==> config.mk <==
export PLATFORM = asap7
export DESIGN_NAME = ps2_keyboard_rx
export DESIGN_NICKNAME = d
export VERILOG_FILES = /design/src/rtl/ps2_keyboard_rx.sv
export SDC_FILE = /design/constraint.sdc
export NUM_CORES = 1
export LEC_CHECK = 0
export BUFFER_PORTS_ARGS = -buffer_cell BUFx3_ASAP7_75t_R
export CORE_MARGIN = 2
export CORE_UTILIZATION = 30
export CORNER = TC
export DETAILED_ROUTE_END_ITERATION = 8
export PLACE_DENSITY = 0.59
export SYNTH_ARGS = -nofsm -noshare
export SYNTH_HDL_FRONTEND = slang
export SYNTH_SLANG_ARGS = --single-unit
==> constraint.sdc <==
# times in ps, capacitances in fF
create_clock -name clk -period 424 [get_ports clk]
set_clock_uncertainty 5 [all_clocks]
set_input_delay 21.2 -clock clk [delete_from_list [all_inputs] [get_ports clk]]
set_output_delay 21.2 -clock clk [all_outputs]
set_load 1 [all_outputs]
==> src/rtl/ps2_keyboard_rx.sv <==
`default_nettype none
// ============================================================================
// Module   : ps2_keyboard_rx
// Brief    : PS/2 keyboard receiver: glitch filter, frame checks, E0/F0 prefix
//            folding and a show-ahead output FIFO.
// Revision : 1.0 - initial release
// ============================================================================
module ps2_keyboard_rx #(
  parameter int FILTER_LEN = 8,
  parameter int TIMEOUT    = 50000,
  parameter int DEPTH      = 8
) (
  input  logic       clk,
  input  logic       rst,
  input  logic       ps2d,
  input  logic       ps2c,
  input  logic       EN,
  input  logic       rd,
  output logic [7:0] code,
  output logic       brk,
  output logic       ext,
  output logic       valid,
  output logic       full,
  output logic       overflow,
  output logic       parity_err,
  output logic       frame_err
);

  localparam int c_ADDR_W = (DEPTH > 1) ? $clog2(DEPTH) : 1;
  localparam int c_CNT_W  = c_ADDR_W + 1;
  localparam int c_FILT_W = $clog2(FILTER_LEN + 1);
  localparam int c_TO_W   = $clog2(TIMEOUT + 1);

  typedef enum logic [1:0] {
    S_IDLE   = 2'd0,
    S_DATA   = 2'd1,
    S_PARITY = 2'd2,
    S_STOP   = 2'd3
  } state_t;

  // --------------------------------------------------------------------------
  // Input conditioning
  // --------------------------------------------------------------------------
  logic [1:0]          r_ps2c_sync;
  logic [1:0]          r_ps2d_sync;
  logic                r_ps2c_filt;
  logic [c_FILT_W-1:0] r_filt_cnt;
  logic                r_fall_tick;
  logic                w_ps2c_s;
  logic                w_ps2d_s;

  assign w_ps2c_s = r_ps2c_sync[1];
  assign w_ps2d_s = r_ps2d_sync[1];

  always_ff @(posedge clk or negedge rst) begin
    if (!rst) begin
      r_ps2c_sync <= 2'b11;
      r_ps2d_sync <= 2'b11;
    end else begin
      r_ps2c_sync <= {r_ps2c_sync[0], ps2c};
      r_ps2d_sync <= {r_ps2d_sync[0], ps2d};
    end
  end

  // The filtered level flips only after FILTER_LEN consecutive differing samples.
  always_ff @(posedge clk or negedge rst) begin
    if (!rst) begin
      r_ps2c_filt <= 1'b1;
      r_filt_cnt  <= '0;
      r_fall_tick <= 1'b0;
    end else begin
      r_fall_tick <= 1'b0;
      if (w_ps2c_s == r_ps2c_filt) begin
        r_filt_cnt <= '0;
      end else if (r_filt_cnt == c_FILT_W'(FILTER_LEN - 1)) begin
        r_filt_cnt  <= '0;
        r_ps2c_filt <= w_ps2c_s;
        r_fall_tick <= ~w_ps2c_s;
      end else begin
        r_filt_cnt <= r_filt_cnt + 1'b1;
      end
    end
  end

  // --------------------------------------------------------------------------
  // Frame FSM, timeout and prefix decoder
  // --------------------------------------------------------------------------
  state_t            r_state;
  logic [2:0]        r_bit_cnt;
  logic [7:0]        r_shift;
  logic              r_parity;
  logic [c_TO_W-1:0] r_to_cnt;
  logic              r_pend_ext;
  logic              r_pend_brk;
  logic              r_parity_err;
  logic              r_frame_err;

  logic w_stop_tick;
  logic w_odd_ok;
  logic w_byte_ok;
  logic w_is_prefix;
  logic w_push;
  logic w_timeout;

  assign w_stop_tick = r_fall_tick && (r_state == S_STOP);
  assign w_odd_ok    = ^{r_shift, r_parity};
  assign w_byte_ok   = w_stop_tick && w_ps2d_s && w_odd_ok;
  assign w_is_prefix = (r_shift == 8'hE0) || (r_shift == 8'hF0);
  assign w_push      = EN && w_byte_ok && !w_is_prefix;
  assign w_timeout   = (r_state != S_IDLE) && !r_fall_tick &&
                       (r_to_cnt == c_TO_W'(TIMEOUT - 1));

  always_ff @(posedge clk or negedge rst) begin
    if (!rst) begin
      r_state      <= S_IDLE;
      r_bit_cnt    <= 3'd0;
      r_shift      <= 8'h00;
      r_parity     <= 1'b0;
      r_to_cnt     <= '0;
      r_pend_ext   <= 1'b0;
      r_pend_brk   <= 1'b0;
      r_parity_err <= 1'b0;
      r_frame_err  <= 1'b0;
    end else begin
      r_parity_err <= 1'b0;
      r_frame_err  <= 1'b0;
      if (!EN) begin
        r_state    <= S_IDLE;
        r_to_cnt   <= '0;
        r_pend_ext <= 1'b0;
        r_pend_brk <= 1'b0;
      end else begin
        if ((r_state == S_IDLE) || r_fall_tick) begin
          r_to_cnt <= '0;
        end else begin
          r_to_cnt <= r_to_cnt + 1'b1;
        end

        if (w_timeout) begin
          r_state     <= S_IDLE;
          r_frame_err <= 1'b1;
          r_pend_ext  <= 1'b0;
          r_pend_brk  <= 1'b0;
        end else if (r_fall_tick) begin
          case (r_state)
            S_IDLE: begin
              if (!w_ps2d_s) begin
                r_state   <= S_DATA;
                r_bit_cnt <= 3'd0;
              end
            end
            S_DATA: begin
              r_shift   <= {w_ps2d_s, r_shift[7:1]};
              r_bit_cnt <= r_bit_cnt + 1'b1;
              if (r_bit_cnt == 3'd7) begin
                r_state <= S_PARITY;
              end
            end
            S_PARITY: begin
              r_parity <= w_ps2d_s;
              r_state  <= S_STOP;
            end
            S_STOP: begin
              r_state <= S_IDLE;
              // A bad stop bit masks any parity failure.
              if (!w_ps2d_s) begin
                r_frame_err <= 1'b1;
                r_pend_ext  <= 1'b0;
                r_pend_brk  <= 1'b0;
              end else if (!w_odd_ok) begin
                r_parity_err <= 1'b1;
                r_pend_ext   <= 1'b0;
                r_pend_brk   <= 1'b0;
              end else if (r_shift == 8'hE0) begin
                r_pend_ext <= 1'b1;
              end else if (r_shift == 8'hF0) begin
                r_pend_brk <= 1'b1;
              end else begin
                r_pend_ext <= 1'b0;
                r_pend_brk <= 1'b0;
              end
            end
            default: r_state <= S_IDLE;
          endcase
        end
      end
    end
  end

  // --------------------------------------------------------------------------
  // Show-ahead FIFO: entry = {ext, brk, code}
  // --------------------------------------------------------------------------
  logic [9:0]          r_mem [DEPTH];
  logic [c_ADDR_W-1:0] r_wr_ptr;
  logic [c_ADDR_W-1:0] r_rd_ptr;
  logic [c_CNT_W-1:0]  r_count;
  logic [c_CNT_W-1:0]  w_count_nxt;
  logic                r_valid;
  logic                r_full;
  logic                r_overflow;
  logic                w_pop;
  logic                w_wr;
  logic                w_drop;
  logic [9:0]          w_head;

  assign w_pop  = rd && r_valid;
  assign w_wr   = w_push && (!r_full || w_pop);
  assign w_drop = w_push && r_full && !w_pop;

  always_comb begin
    w_count_nxt = r_count;
    case ({w_wr, w_pop})
      2'b10:   w_count_nxt = r_count + 1'b1;
      2'b01:   w_count_nxt = r_count - 1'b1;
      default: w_count_nxt = r_count;
    endcase
  end

  always_ff @(posedge clk) begin
    if (w_wr) begin
      r_mem[r_wr_ptr] <= {r_pend_ext, r_pend_brk, r_shift};
    end
  end

  always_ff @(posedge clk or negedge rst) begin
    if (!rst) begin
      r_wr_ptr   <= '0;
      r_rd_ptr   <= '0;
      r_count    <= '0;
      r_valid    <= 1'b0;
      r_full     <= 1'b0;
      r_overflow <= 1'b0;
    end else begin
      if (w_wr) begin
        r_wr_ptr <= r_wr_ptr + 1'b1;
      end
      if (w_pop) begin
        r_rd_ptr <= r_rd_ptr + 1'b1;
      end
      r_count <= w_count_nxt;
      r_valid <= (w_count_nxt != '0);
      r_full  <= (w_count_nxt == c_CNT_W'(DEPTH));
      if (w_drop) begin
        r_overflow <= 1'b1;
      end else if (w_pop && r_overflow) begin
        r_overflow <= 1'b0;
      end
    end
  end

  // Memory is not reset, so the head is masked while the FIFO is empty.
  assign w_head     = r_mem[r_rd_ptr];
  assign code       = r_valid ? w_head[7:0] : 8'h00;
  assign brk        = r_valid & w_head[8];
  assign ext        = r_valid & w_head[9];
  assign valid      = r_valid;
  assign full       = r_full;
  assign overflow   = r_overflow;
  assign parity_err = r_parity_err;
  assign frame_err  = r_frame_err;

endmodule
`default_nettype wire
==> summary.md, run 1 <==
| Metric | Value |
|---|---|
| Final-report setup violation count | `1` |
| WL M4 | `roughly 150 um` |
| Gpl congestion | `0.541` |
| Area Overhead vs Synth | `16.3%` |
| Post-synth top flop | `DFFHQNx1` |
| Synth area leader | `DFFHQNx1` |
| Tmin final | `between 400 and 500 ps` |
| Max-Cap Viols | `0` |
| Seq cells post-synth | `between 100 and 150` |
| Count leader, synth | `DFFHQNx1` |
| Setup Slack @ Placement | `2.92 ps` |
| Share of cells above drive strength 1 | `between 30% and 40%` |
| Start of the worst register-to-register path | `r_shift[7]` |
| Setup CP Type | `flop to flop` |
| Worst-case reg-to-reg path depth | `11` |
| Sw frac | `just under 30%` |
| DRT iter0 DRCs | `108` |
| GRT overflow | `0` |
| Worst R2R Setup Slack | `-3 ps` |
| Core Box Area | `329 um2` |
| Cell Area, Synth | `around 100 um2` |
| Final WL | `about 2100 um` |
| Final Cycle Share | `101%` |
| WL/cell | `between 2 and 2.5 um` |
| Crit path max-delay cell type | `DFFASRHQNx1` |
| Vias after detailed routing | `6903` |
| Pint | `about 0.84 mW` |
| Failing checks | `negative setup slack` |
| Finished Cell Area | `116 um2` |
| CP bufs+invs | `1` |
| GRT Overall Usage | `under 10%` |
| Required time worst endpoint | `496 ps` |
| Crit-path cells | `XNOR2x1 > XNOR2x2 > XNOR2x2 > NAND3x2 > AND3x4 > INVx4 > FAx1 > AND5x1 > NOR3x1 > AO221x1 > OR5x1` |
| Synth warnings | `1` |
| Clock root buffer | `BUFx4` |
| Vias in the first global route | `between 6000 and 7000` |
| Status | `finished with violations` |
| Cts bufs inserted | `17` |
| Routed wl M3 | `~1100 um` |
| Initial Utilization | `a little under a third` |
| DR pass1 iterations | `4` |
| Worst hold slack | `between 4 and 5 ps` |
| IO buf count | `20` |
| TritonCTS clock tree | `done` |
| Max_slew headroom | `between 10% and 20%` |
| DP Wirelength | `about 1400 um` |
| Netlist cell types | `33` |
| Mapped Cells | `about 730` |
| Final hold violations | `0` |
| Clock Sinks | `around 140` |
| Setup TNS | `-2.72 ps` |
| Residual DRC | `0` |
| Crit path launch | `r_shift[7]` |
| Critical R2R Capture | `valid` |
| Final ANT Viol Nets | `0` |
| Clk slew on worst S/H paths | `around 16 ps` |
| Die Y | `about 22 um` |
| Synth cell count leaders | `DFFHQNx1 (80), INVx1 (79), OA21x2 (74)` |
| CP most frequent cell | `XNOR2x2` |
| Crit end category | `flop` |
| Die Wd | `22.3 um` |
| Net Sw Power | `roughly 0.36 mW` |
| Cell Rows | `67` |
| M2 WL | `909 um` |
| Post-synth ARST share | `41.6%` |
| Area of the die | `roughly 500 um2` |
| Vias/cell | `roughly 7.0` |
| Final Net Count | `850` |
| CTS H-tree lvls | `4` |
| Clock Path Buffers | `2` |
| Ant. Diodes | `0` |
| Worst Slack Setup Final | `-2.72 ps` |
| Num ports | `21` |
| Area after DPL | `about 110 um2` |
| WP data arrival | `between 400 and 500 ps` |
| F_max | `~2300 MHz` |
| Fill cell count | `roughly 1600` |
| Global-route wire length before repair | `3360 um` |
| Area fraction of the dominant cell type after synthesis | `between 20% and 30%` |
| Worst stage delay on the critical path | `roughly 70 ps` |
| Comb power frac | `a little under 30%` |
| Power density over the cells | `~10000 nW/um2` |
| Clock power frac | `about two fifths` |
| Sequential area share after synthesis | `~45%` |
| Post-synthesis area per instance | `approximately 0.14 um2` |
| Largest net degree at the start of global routing | `59` |
| Sequential Power Share | `approximately a third` |
| Static Leak | `106 nW` |
| Worst setup SP type | `flop` |
| Clk Latency, worst-skew pair | `between 80 and 90 ps` |
| Maximum fanout along the worst path | `3` |
| RSZ-0062 raised after global routing | `true` |
| CP top delay family | `simple AND/OR/NAND/NOR gates` |
| Fin. max-slew vios | `0` |
| HP Class | `input port to asynchronous set/reset pin` |
| Synth area leaders | `DFFHQNx1 (23%), DFFASRHQNx1 (22%), OA21x2 (7.6%)` |
| Worst-margin pin slew | `approximately 260 ps` |
| Peak supply drop | `around 2.6 mV` |
## placed cells by master (no fill, tap or decap), types with 6 or more instances in the layout
cell type,netlist,final
AO21x1,48,48
XOR2x2,7,7
OR3x1,32,32
OAI21x1,8,8
AND2x2,18,18
NOR2x1,15,15
BUFx3,8,56
BUFx10,0,18
BUFx2,40,24
INVx1,79,78
DFFASRHQNx1,57,57
TIEHIx1,1,57
AND4x1,6,6
AOI21x1,55,55
OA21x2,74,74
DFFHQNx1,80,80
XNOR2x2,10,10
OA211x2,45,45
NAND2x1,61,60
AND3x1,57,56
INVx3,0,6
OR2x2,7,7
## layer usage
metal  up-vias  track usage (%)  share of wire (%)
M1        2665                -                  -
M2        3967             12.5                 42
M3         254             10.5                 50
M4          17             1.51                6.9
M5           0            0.971               0.88
M6           0                0                  0
M7           -                0                  0
## final cells by class
cell class                 count  area [um2]  area share [%]
clock inverter                 6       0.437           0.376
inverter                      79        3.50            3.01
sequential                   137        44.9            38.6
clock buffer                  26        5.88            5.05
tap                          134        3.91            3.36
multi-input combinational    468        48.1            41.3
timing repair buffer          83        7.09            6.09
tie                           57        2.49            2.14
## state kept, by name, summed over array words and instances, names as in the netlist, 3 cells and up
| signal | cells |
|---|---|
| r_filt_cnt | 4 |
| r_rd_ptr | 3 |
| r_shift | 8 |
| r_bit_cnt | 3 |
| r_wr_ptr | 3 |
| r_to_cnt | 16 |
| r_mem | 80 |
| r_count | 4 |
## stage by stage
step / util [%] / instances / total power, mW
after floorplan: - / 790 / 0.665
after global placement: 32.8 / 931 / 0.747
after detailed placement: 32.8 / 931 / 0.747
after CTS: 35.3 / 990 / 1.21
after global routing: 35.3 / 990 / 1.23
final: 35.3 / 990 / 1.20
## tightest hold or removal path, cell delays in order
cell and delay [ps]:
BUFx2 13, BUFx2 15, BUFx2 15, BUFx2 16
BUFx3 15, BUFx2 25
## logic make-up after synthesis
logic type | count (synthesis) | share of synthesized area (%)
AO/OA/AOI/OAI | 235 | 25.1
XOR/XNOR | 19 | 3.08
adder cells (fa/ha/maj) | 1 | 0.204
buffers and inverters | 128 | 7.22
flip-flops | 137 | 44.9
other | 1 | 0.0437
AND/OR/NAND/NOR | 213 | 19.4
## power groups by stage
stage | Sequential, mW | Clock [mW] | Combinational [mW]
finish | 0.383 | 0.459 | 0.357
global route | 0.384 | 0.476 | 0.374
CTS | 0.383 | 0.462 | 0.360
detailed placement | 0.392 | 0 | 0.355
global placement | 0.392 | 0 | 0.355
floorplan | 0.386 | 0 | 0.279
## repair_timing
action,4_1_cts,5_1_grt
pin swaps,6,3
endpoints found under the hold margin,87,0
gates resized for setup,0,1
setup buffers,3,0
hold buffers,24,0
endpoints found under the setup margin,1,10
## worst max path at each step
stage,end,slack (ps),cells after the start
6_report,valid,-3,11
5_1_grt,valid,-18,11
4_1_cts,valid,-3,11
3_5_place_dp,valid,3,11
3_3_place_gp,valid,7,11
2_1_floorplan,valid,-24,13
Power figures use the tool's default switching activity.
==> run 2: changes to the inputs <==
- PLACE_DENSITY: 0.59 -> 0.58
- SLEW_MARGIN: not set -> 5
- clock period: 424 -> 480 ps (I/O delays scaled with it)
==> run 2 against run 1 <==
  * The run now ends clean
  * First-iteration DRC count up 88%
  * Count of clock-buffer cells in the layout decreased by 2
  * Worst setup slack improved by 17 ps
  * Die area did not move
  * Sequential power decreased by 12%
  * Non-clock buffer count down 20
  * Wire length shrank 1.3%
  * Final area fell by 2.4%
  * Clock power is 19% lower
  * Sequential share of layout area rose by 0.96 points
  * Register-to-register slack improved by 17 ps
  * Largest cell class unchanged
==> summary.md, run 2 (synthesized netlist as in run 1, its figures left out) <==
| Metric | Value |
|---|---|
| Clock Sinks | `137` |
| Final Net Count | `between 800 and 900` |
| Core Box Area | `around 330 um2` |
| GRT overflow | `0` |
| Cell Rows | `67` |
| Setup TNS | `0 ps` |
| Final hold violations | `0` |
| Crit end category | `flop` |
| Vias/cell | `~7` |
| Max reg flops | `80` |
| Overall power | `between 1 and 1.5 mW` |
| WP data arrival | `536 ps` |
| Maximum fanout along the worst path | `5` |
| Global-route wire length before repair | `about 3300 um` |
| Finished Cell Area | `around 110 um2` |
| Worst hold slack | `between 2 and 3 ps` |
| Area after DPL | `about 110 um2` |
| Ant. Diodes | `0` |
| Tmin final | `465 ps` |
| Worst-margin pin slew | `around 240 ps` |
| Area of the die | `around 500 um2` |
| Worst Slack Setup Final | `about 15 ps` |
| CTS H-tree lvls | `4` |
| Final core occ | `approximately a third` |
| DP Wirelength | `~1400 um` |
| RSZ-0062 raised after global routing | `false` |
| TritonCTS clock tree | `done` |
| Num ports | `21` |
| Final-report setup violation count | `0` |
| Max-Cap Viols | `0` |
| Clock root buffer | `BUFx4` |
| Peak supply drop | `around 2.3 mV` |
| Biggest regs | `r_mem: 80 flops, r_to_cnt: 16 flops, r_shift: 8 flops` |
| Fin. max-slew vios | `0` |
| Largest net degree at the start of global routing | `just under 60` |
| Vias after detailed routing | `about 6900` |
| F_max | `around 2100 MHz` |
| Placed cells | `roughly 920` |
| CP most frequent cell | `XNOR2x2` |
| Gpl congestion | `0.556` |
| Die Wd | `roughly 22 um` |
| Crit path max-delay cell type | `DFFASRHQNx1` |
| GRT Overall Usage | `a little over 5%` |
| Residual DRC | `0` |
| Most common cell after layout, fill and taps aside | `DFFHQNx1` |
| Clock Path Buffers | `2` |
| Cts bufs inserted | `17` |
| Net Sw Power | `0.314 mW` |
| Clk slew on worst S/H paths | `around 16 ps` |
| Sequential Power Share | `between 30 and 40%` |
| WL/cell | `approximately 2.2 um` |
| Commonest cells after routing, fill and taps aside | `DFFHQNx1 (80), INVx1 (79), OA21x2 (74), NAND2x1 (61)` |
| Max_slew headroom | `25.7%` |
| Pint | `~0.70 mW` |
| Final ANT Viol Nets | `0` |
| Share of cells above drive strength 1 | `a little under a third` |
| Clk Latency, worst-skew pair | `approximately 85 ps` |
| Static Leak | `101 nW` |
| DRT iter0 DRCs | `~200` |
| Worst stage delay on the critical path | `72 ps` |
| Required time worst endpoint | `around 550 ps` |
| Biggest register | `r_mem` |
| Status | `complete, no violations` |
| DR pass1 iterations | `4` |
| Crit-path cells | `XNOR2x1 > XNOR2x2 > XNOR2x2 > NAND3x1 > AND3x1 > INVx1 > FAx1 > AND5x1 > NOR3x1 > AO221x1 > OR5x1` |
| Initial Utilization | `between 30% and 40%` |
| Clock power frac | `between 30% and 40%` |
| Setup Slack @ Placement | `20.1 ps` |
| IO buf count | `20` |
| Power density over the cells | `approximately 9000 nW/um2` |
| Setup CP Type | `flop to flop` |
| Area Overhead vs Synth | `13.5%` |
| Final WL | `about 2100 um` |
| Vias in the first global route | `around 6000` |
| Post-CTS setup buffers | `0` |
| Comb power frac | `a little under a third` |
| Final Cycle Share | `between 90% and 100%` |
| Worst setup SP type | `flop` |
| Fill cell count | `1527` |
| Sw frac | `a little under a third` |
| HP Class | `input port to flop` |
| Die Y | `22.3 um` |
| Non-Filler Instances | `between 900 and 1000` |
[run 2: cell types whose count changed in the layout (fill, tap and decap cells not counted), sizes merged]
cell	previous run	this run
BUF	109	87
INV	85	87
[run 2: path summary, 6_finish.rpt]
| check | startpoint | to | slack, ps | depth (start not counted) |
|---|---|---|---|---|
| max | r_shift[7] | valid | 15 | 11 |
| min | rd | r_rd_ptr[0] | 3 | 4 |
| max reg2reg | r_shift[7] | valid | 15 | 11 |
| min reg2reg | r_ps2d_sync[0] | r_ps2d_sync[1] | 42 | 1 |
| max in group asynchronous | rst | r_to_cnt[1] | 356 | 6 |
| min in group asynchronous | rst | r_ps2d_sync[0] | 10 | 6 |
[run 2: power by group through the flow]
stage | Clock, mW | Sequential (mW) | Combinational, mW
2_1_floorplan | 0 | 0.341 | 0.246
3_3_place_gp | 0 | 0.347 | 0.308
3_5_place_dp | 0 | 0.347 | 0.309
4_1_cts | 0.374 | 0.339 | 0.312
5_1_grt | 0.385 | 0.339 | 0.326
6_report | 0.371 | 0.338 | 0.308
[run 2: layer usage]
layer	track usage [%]	routed length (um)	vias to the layer above
M7	0	0	-
M6	0	0	0
M5	1.04	29	0
M4	1.34	141	27
M3	9.92	1030	287
M2	12.8	924	3915
M1	-	-	2627
[run 2: what timing repair did]
action | CTS | global route
resized for setup | 0 | 0
hold buffers | 22 | 0
endpoints found under the hold margin | 83 | 0
[run 2: area by class of cell]
type	count	area, um2	area share, %
multi-input combinational	468	47.8	42.1
sequential	137	44.9	39.6
timing repair buffer	63	5.19	4.57
clock buffer	24	5.07	4.47
tap	134	3.91	3.44
inverter	79	3.46	3.04
tie	57	2.49	2.20
clock inverter	8	0.656	0.578
[run 2: worst max-delay path, delay by kind of cell, from the launching register on]
kind / cells / cell delay [ps]
XOR/XNOR: 3 / 106
AO/OA/AOI/OAI: 1 / 38
flip-flops: 1 / 72
adder cells (fa/ha/maj): 1 / 46
AND/OR/NAND/NOR: 5 / 165
buffers and inverters: 1 / 25
==> run 3: changes to the inputs <==
- CORE_ASPECT_RATIO: not set -> 0.5
==> run 3 against run 2 <==
  * Die area is 1.8% higher
  * Maximum frequency is 0.16% higher
  * Power is 12% higher
  * Critical path depth stayed put
  * Sequential power hardly changed
  * Cell count is 1.9% lower
  * Final area is 1.9% higher
  * Sequential share of layout area is 0.72 points lower
==> summary.md, run 3 (synthesized netlist as in run 1, its figures left out) <==
| Metric | Value |
|---|---|
| Final WL | `2200 um` |
| Num ports | `21` |
| TritonCTS clock tree | `done` |
| Ant. Diodes | `0` |
| Die Wd | `between 20 and 30 um` |
| Vias in the first global route | `6095` |
| Clock Sinks | `between 100 and 150` |
| Setup TNS | `0 ps` |
| Fin. max-slew vios | `0` |
| Cell Rows | `47` |
| Status | `complete, no violations` |
| Placed cells | `between 800 and 900` |
| DR pass1 iterations | `4` |
| DP Wirelength | `1460 um` |
| Gpl congestion | `about 0.55` |
| HP Class | `input port to flop` |
| Setup CP Type | `flop to flop` |
| RSZ-0062 raised after global routing | `false` |
| Non-Filler Instances | `approximately 950` |
| Core Box Area | `327 um2` |
| Final core occ | `35.4%` |
| Share of cells above drive strength 1 | `a little over 30%` |
| Clock Path Buffers | `2` |
| Area of the die | `504 um2` |
| Worst-margin pin slew | `between 200 and 300 ps` |
| Worst setup SP type | `flop` |
| Required time worst endpoint | `544 ps` |
| Static Leak | `105 nW` |
| Max-Cap Viols | `0` |
| Biggest register | `r_mem` |
| Overall power | `roughly 1.1 mW` |
| WP data arrival | `about 530 ps` |
| Final hold violations | `0` |
| Vias after detailed routing | `between 6000 and 7000` |
| Setup Slack @ Placement | `roughly 11 ps` |
| Final Cycle Share | `96.8%` |
| Commonest cells after routing, fill and taps aside | `DFFHQNx1 (80), INVx1 (78), OA21x2 (74), NAND2x1 (61)` |
| Vias/cell | `7.33` |
| Clk slew on worst S/H paths | `about 13 ps` |
| Worst hold slack | `slightly above 6 ps` |
| Initial Utilization | `just over 30%` |
| DRT iter0 DRCs | `approximately 120` |
| WL/cell | `~2.3 um` |
| Final ANT Viol Nets | `0` |
| Peak supply drop | `roughly 4.0 mV` |
| Global-route wire length before repair | `roughly 3400 um` |
| Area Overhead vs Synth | `15.6%` |
| Crit end category | `flop` |
| Power density over the cells | `around 9900 nW/um2` |
| Clk Latency, worst-skew pair | `about 81 ps` |
| GRT overflow | `0` |
| Residual DRC | `0` |
| GRT Overall Usage | `under 10%` |
| CTS H-tree lvls | `4` |
| Final Net Count | `828` |
| Area after DPL | `roughly 110 um2` |
| Largest net degree at the start of global routing | `59` |
| IO buf count | `20` |
| Die Y | `about 17 um` |
| Worst Slack Setup Final | `approximately 15 ps` |
| Final-report setup violation count | `0` |
| Tmin final | `~460 ps` |
| Cts bufs inserted | `17` |
| Max reg flops | `80` |
| Biggest regs | `r_mem: 80 flops, r_to_cnt: 16 flops, r_shift: 8 flops` |
| Maximum fanout along the worst path | `5` |
| Most common cell after layout, fill and taps aside | `DFFHQNx1` |
| Clock root buffer | `BUFx8` |
| Max_slew headroom | `20.4%` |
| Finished Cell Area | `between 100 and 150 um2` |
| F_max | `~2200 MHz` |
-- run 3: cell types whose count changed in the layout (fill, tap and decap cells not counted), sizes merged --
cell,previous run,this run
BUF,87,85
CKINVDC,0,2
INV,87,85
-- run 3: what timing repair did --
action / CTS / global route
hold buffers: 20 / 0
gates resized for setup: 0 / 2
setup buffers: 0 / 1
endpoints found under the hold margin: 80 / 0
setup endpoints to repair: 0 / 2
-- run 3: final timing paths --
path,start,endpoint,slack (ps),cells past startpoint
worst max-delay path,r_shift[7],valid,15,11
worst min-delay path,ps2c,r_ps2c_sync[0],6,5
worst max register to register,r_shift[7],valid,15,11
worst min register to register,r_ps2c_sync[0],r_ps2c_sync[1],41,1
max in group asynchronous,rst,r_pend_brk,341,6
min in group asynchronous,rst,r_ps2d_sync[0],14,6
-- run 3: power breakdown --
part | internal, mW | switching (mW)
registers | 0.316 | 0.0230
clock network | 0.320 | 0.171
logic | 0.161 | 0.151
-- run 3: metal layers --
metal | wire length (um) | part of all wire (%) | track usage [%] | up-vias
M6 | 0 | 0 | 0 | 0
M1 | - | - | - | 2621
M3 | 1060 | 48 | 10.2 | 341
M2 | 937 | 43 | 13.0 | 3983
M7 | 0 | 0 | 0 | -
M4 | 168 | 7.6 | 1.49 | 35
M5 | 40 | 1.8 | 1.27 | 0
-- run 3: layout make-up --
class                           instances  area (um2)
Tap cell                              118        3.44
Multi-Input combinational cell        468        47.9
Inverter                               79        3.47
Clock buffer                           24        7.03
Clock inverter                          8        1.22
Tie cell                               57        2.49
Timing Repair Buffer                   61        5.10
Sequential cell                       137        44.9
Fill cell                            1512         211
-- run 3: worst max-delay path, cell delays in order, from the launching register on --
cell,delay (ps)
DFFASRHQNx1,70
XNOR2x1,29
XNOR2x2,34
XNOR2x2,46
NAND3x2,21
AND3x1,38
INVx2,20
FAx1,41
AND5x1,55
NOR3x1,17
AO221x1,38
OR5x1,41
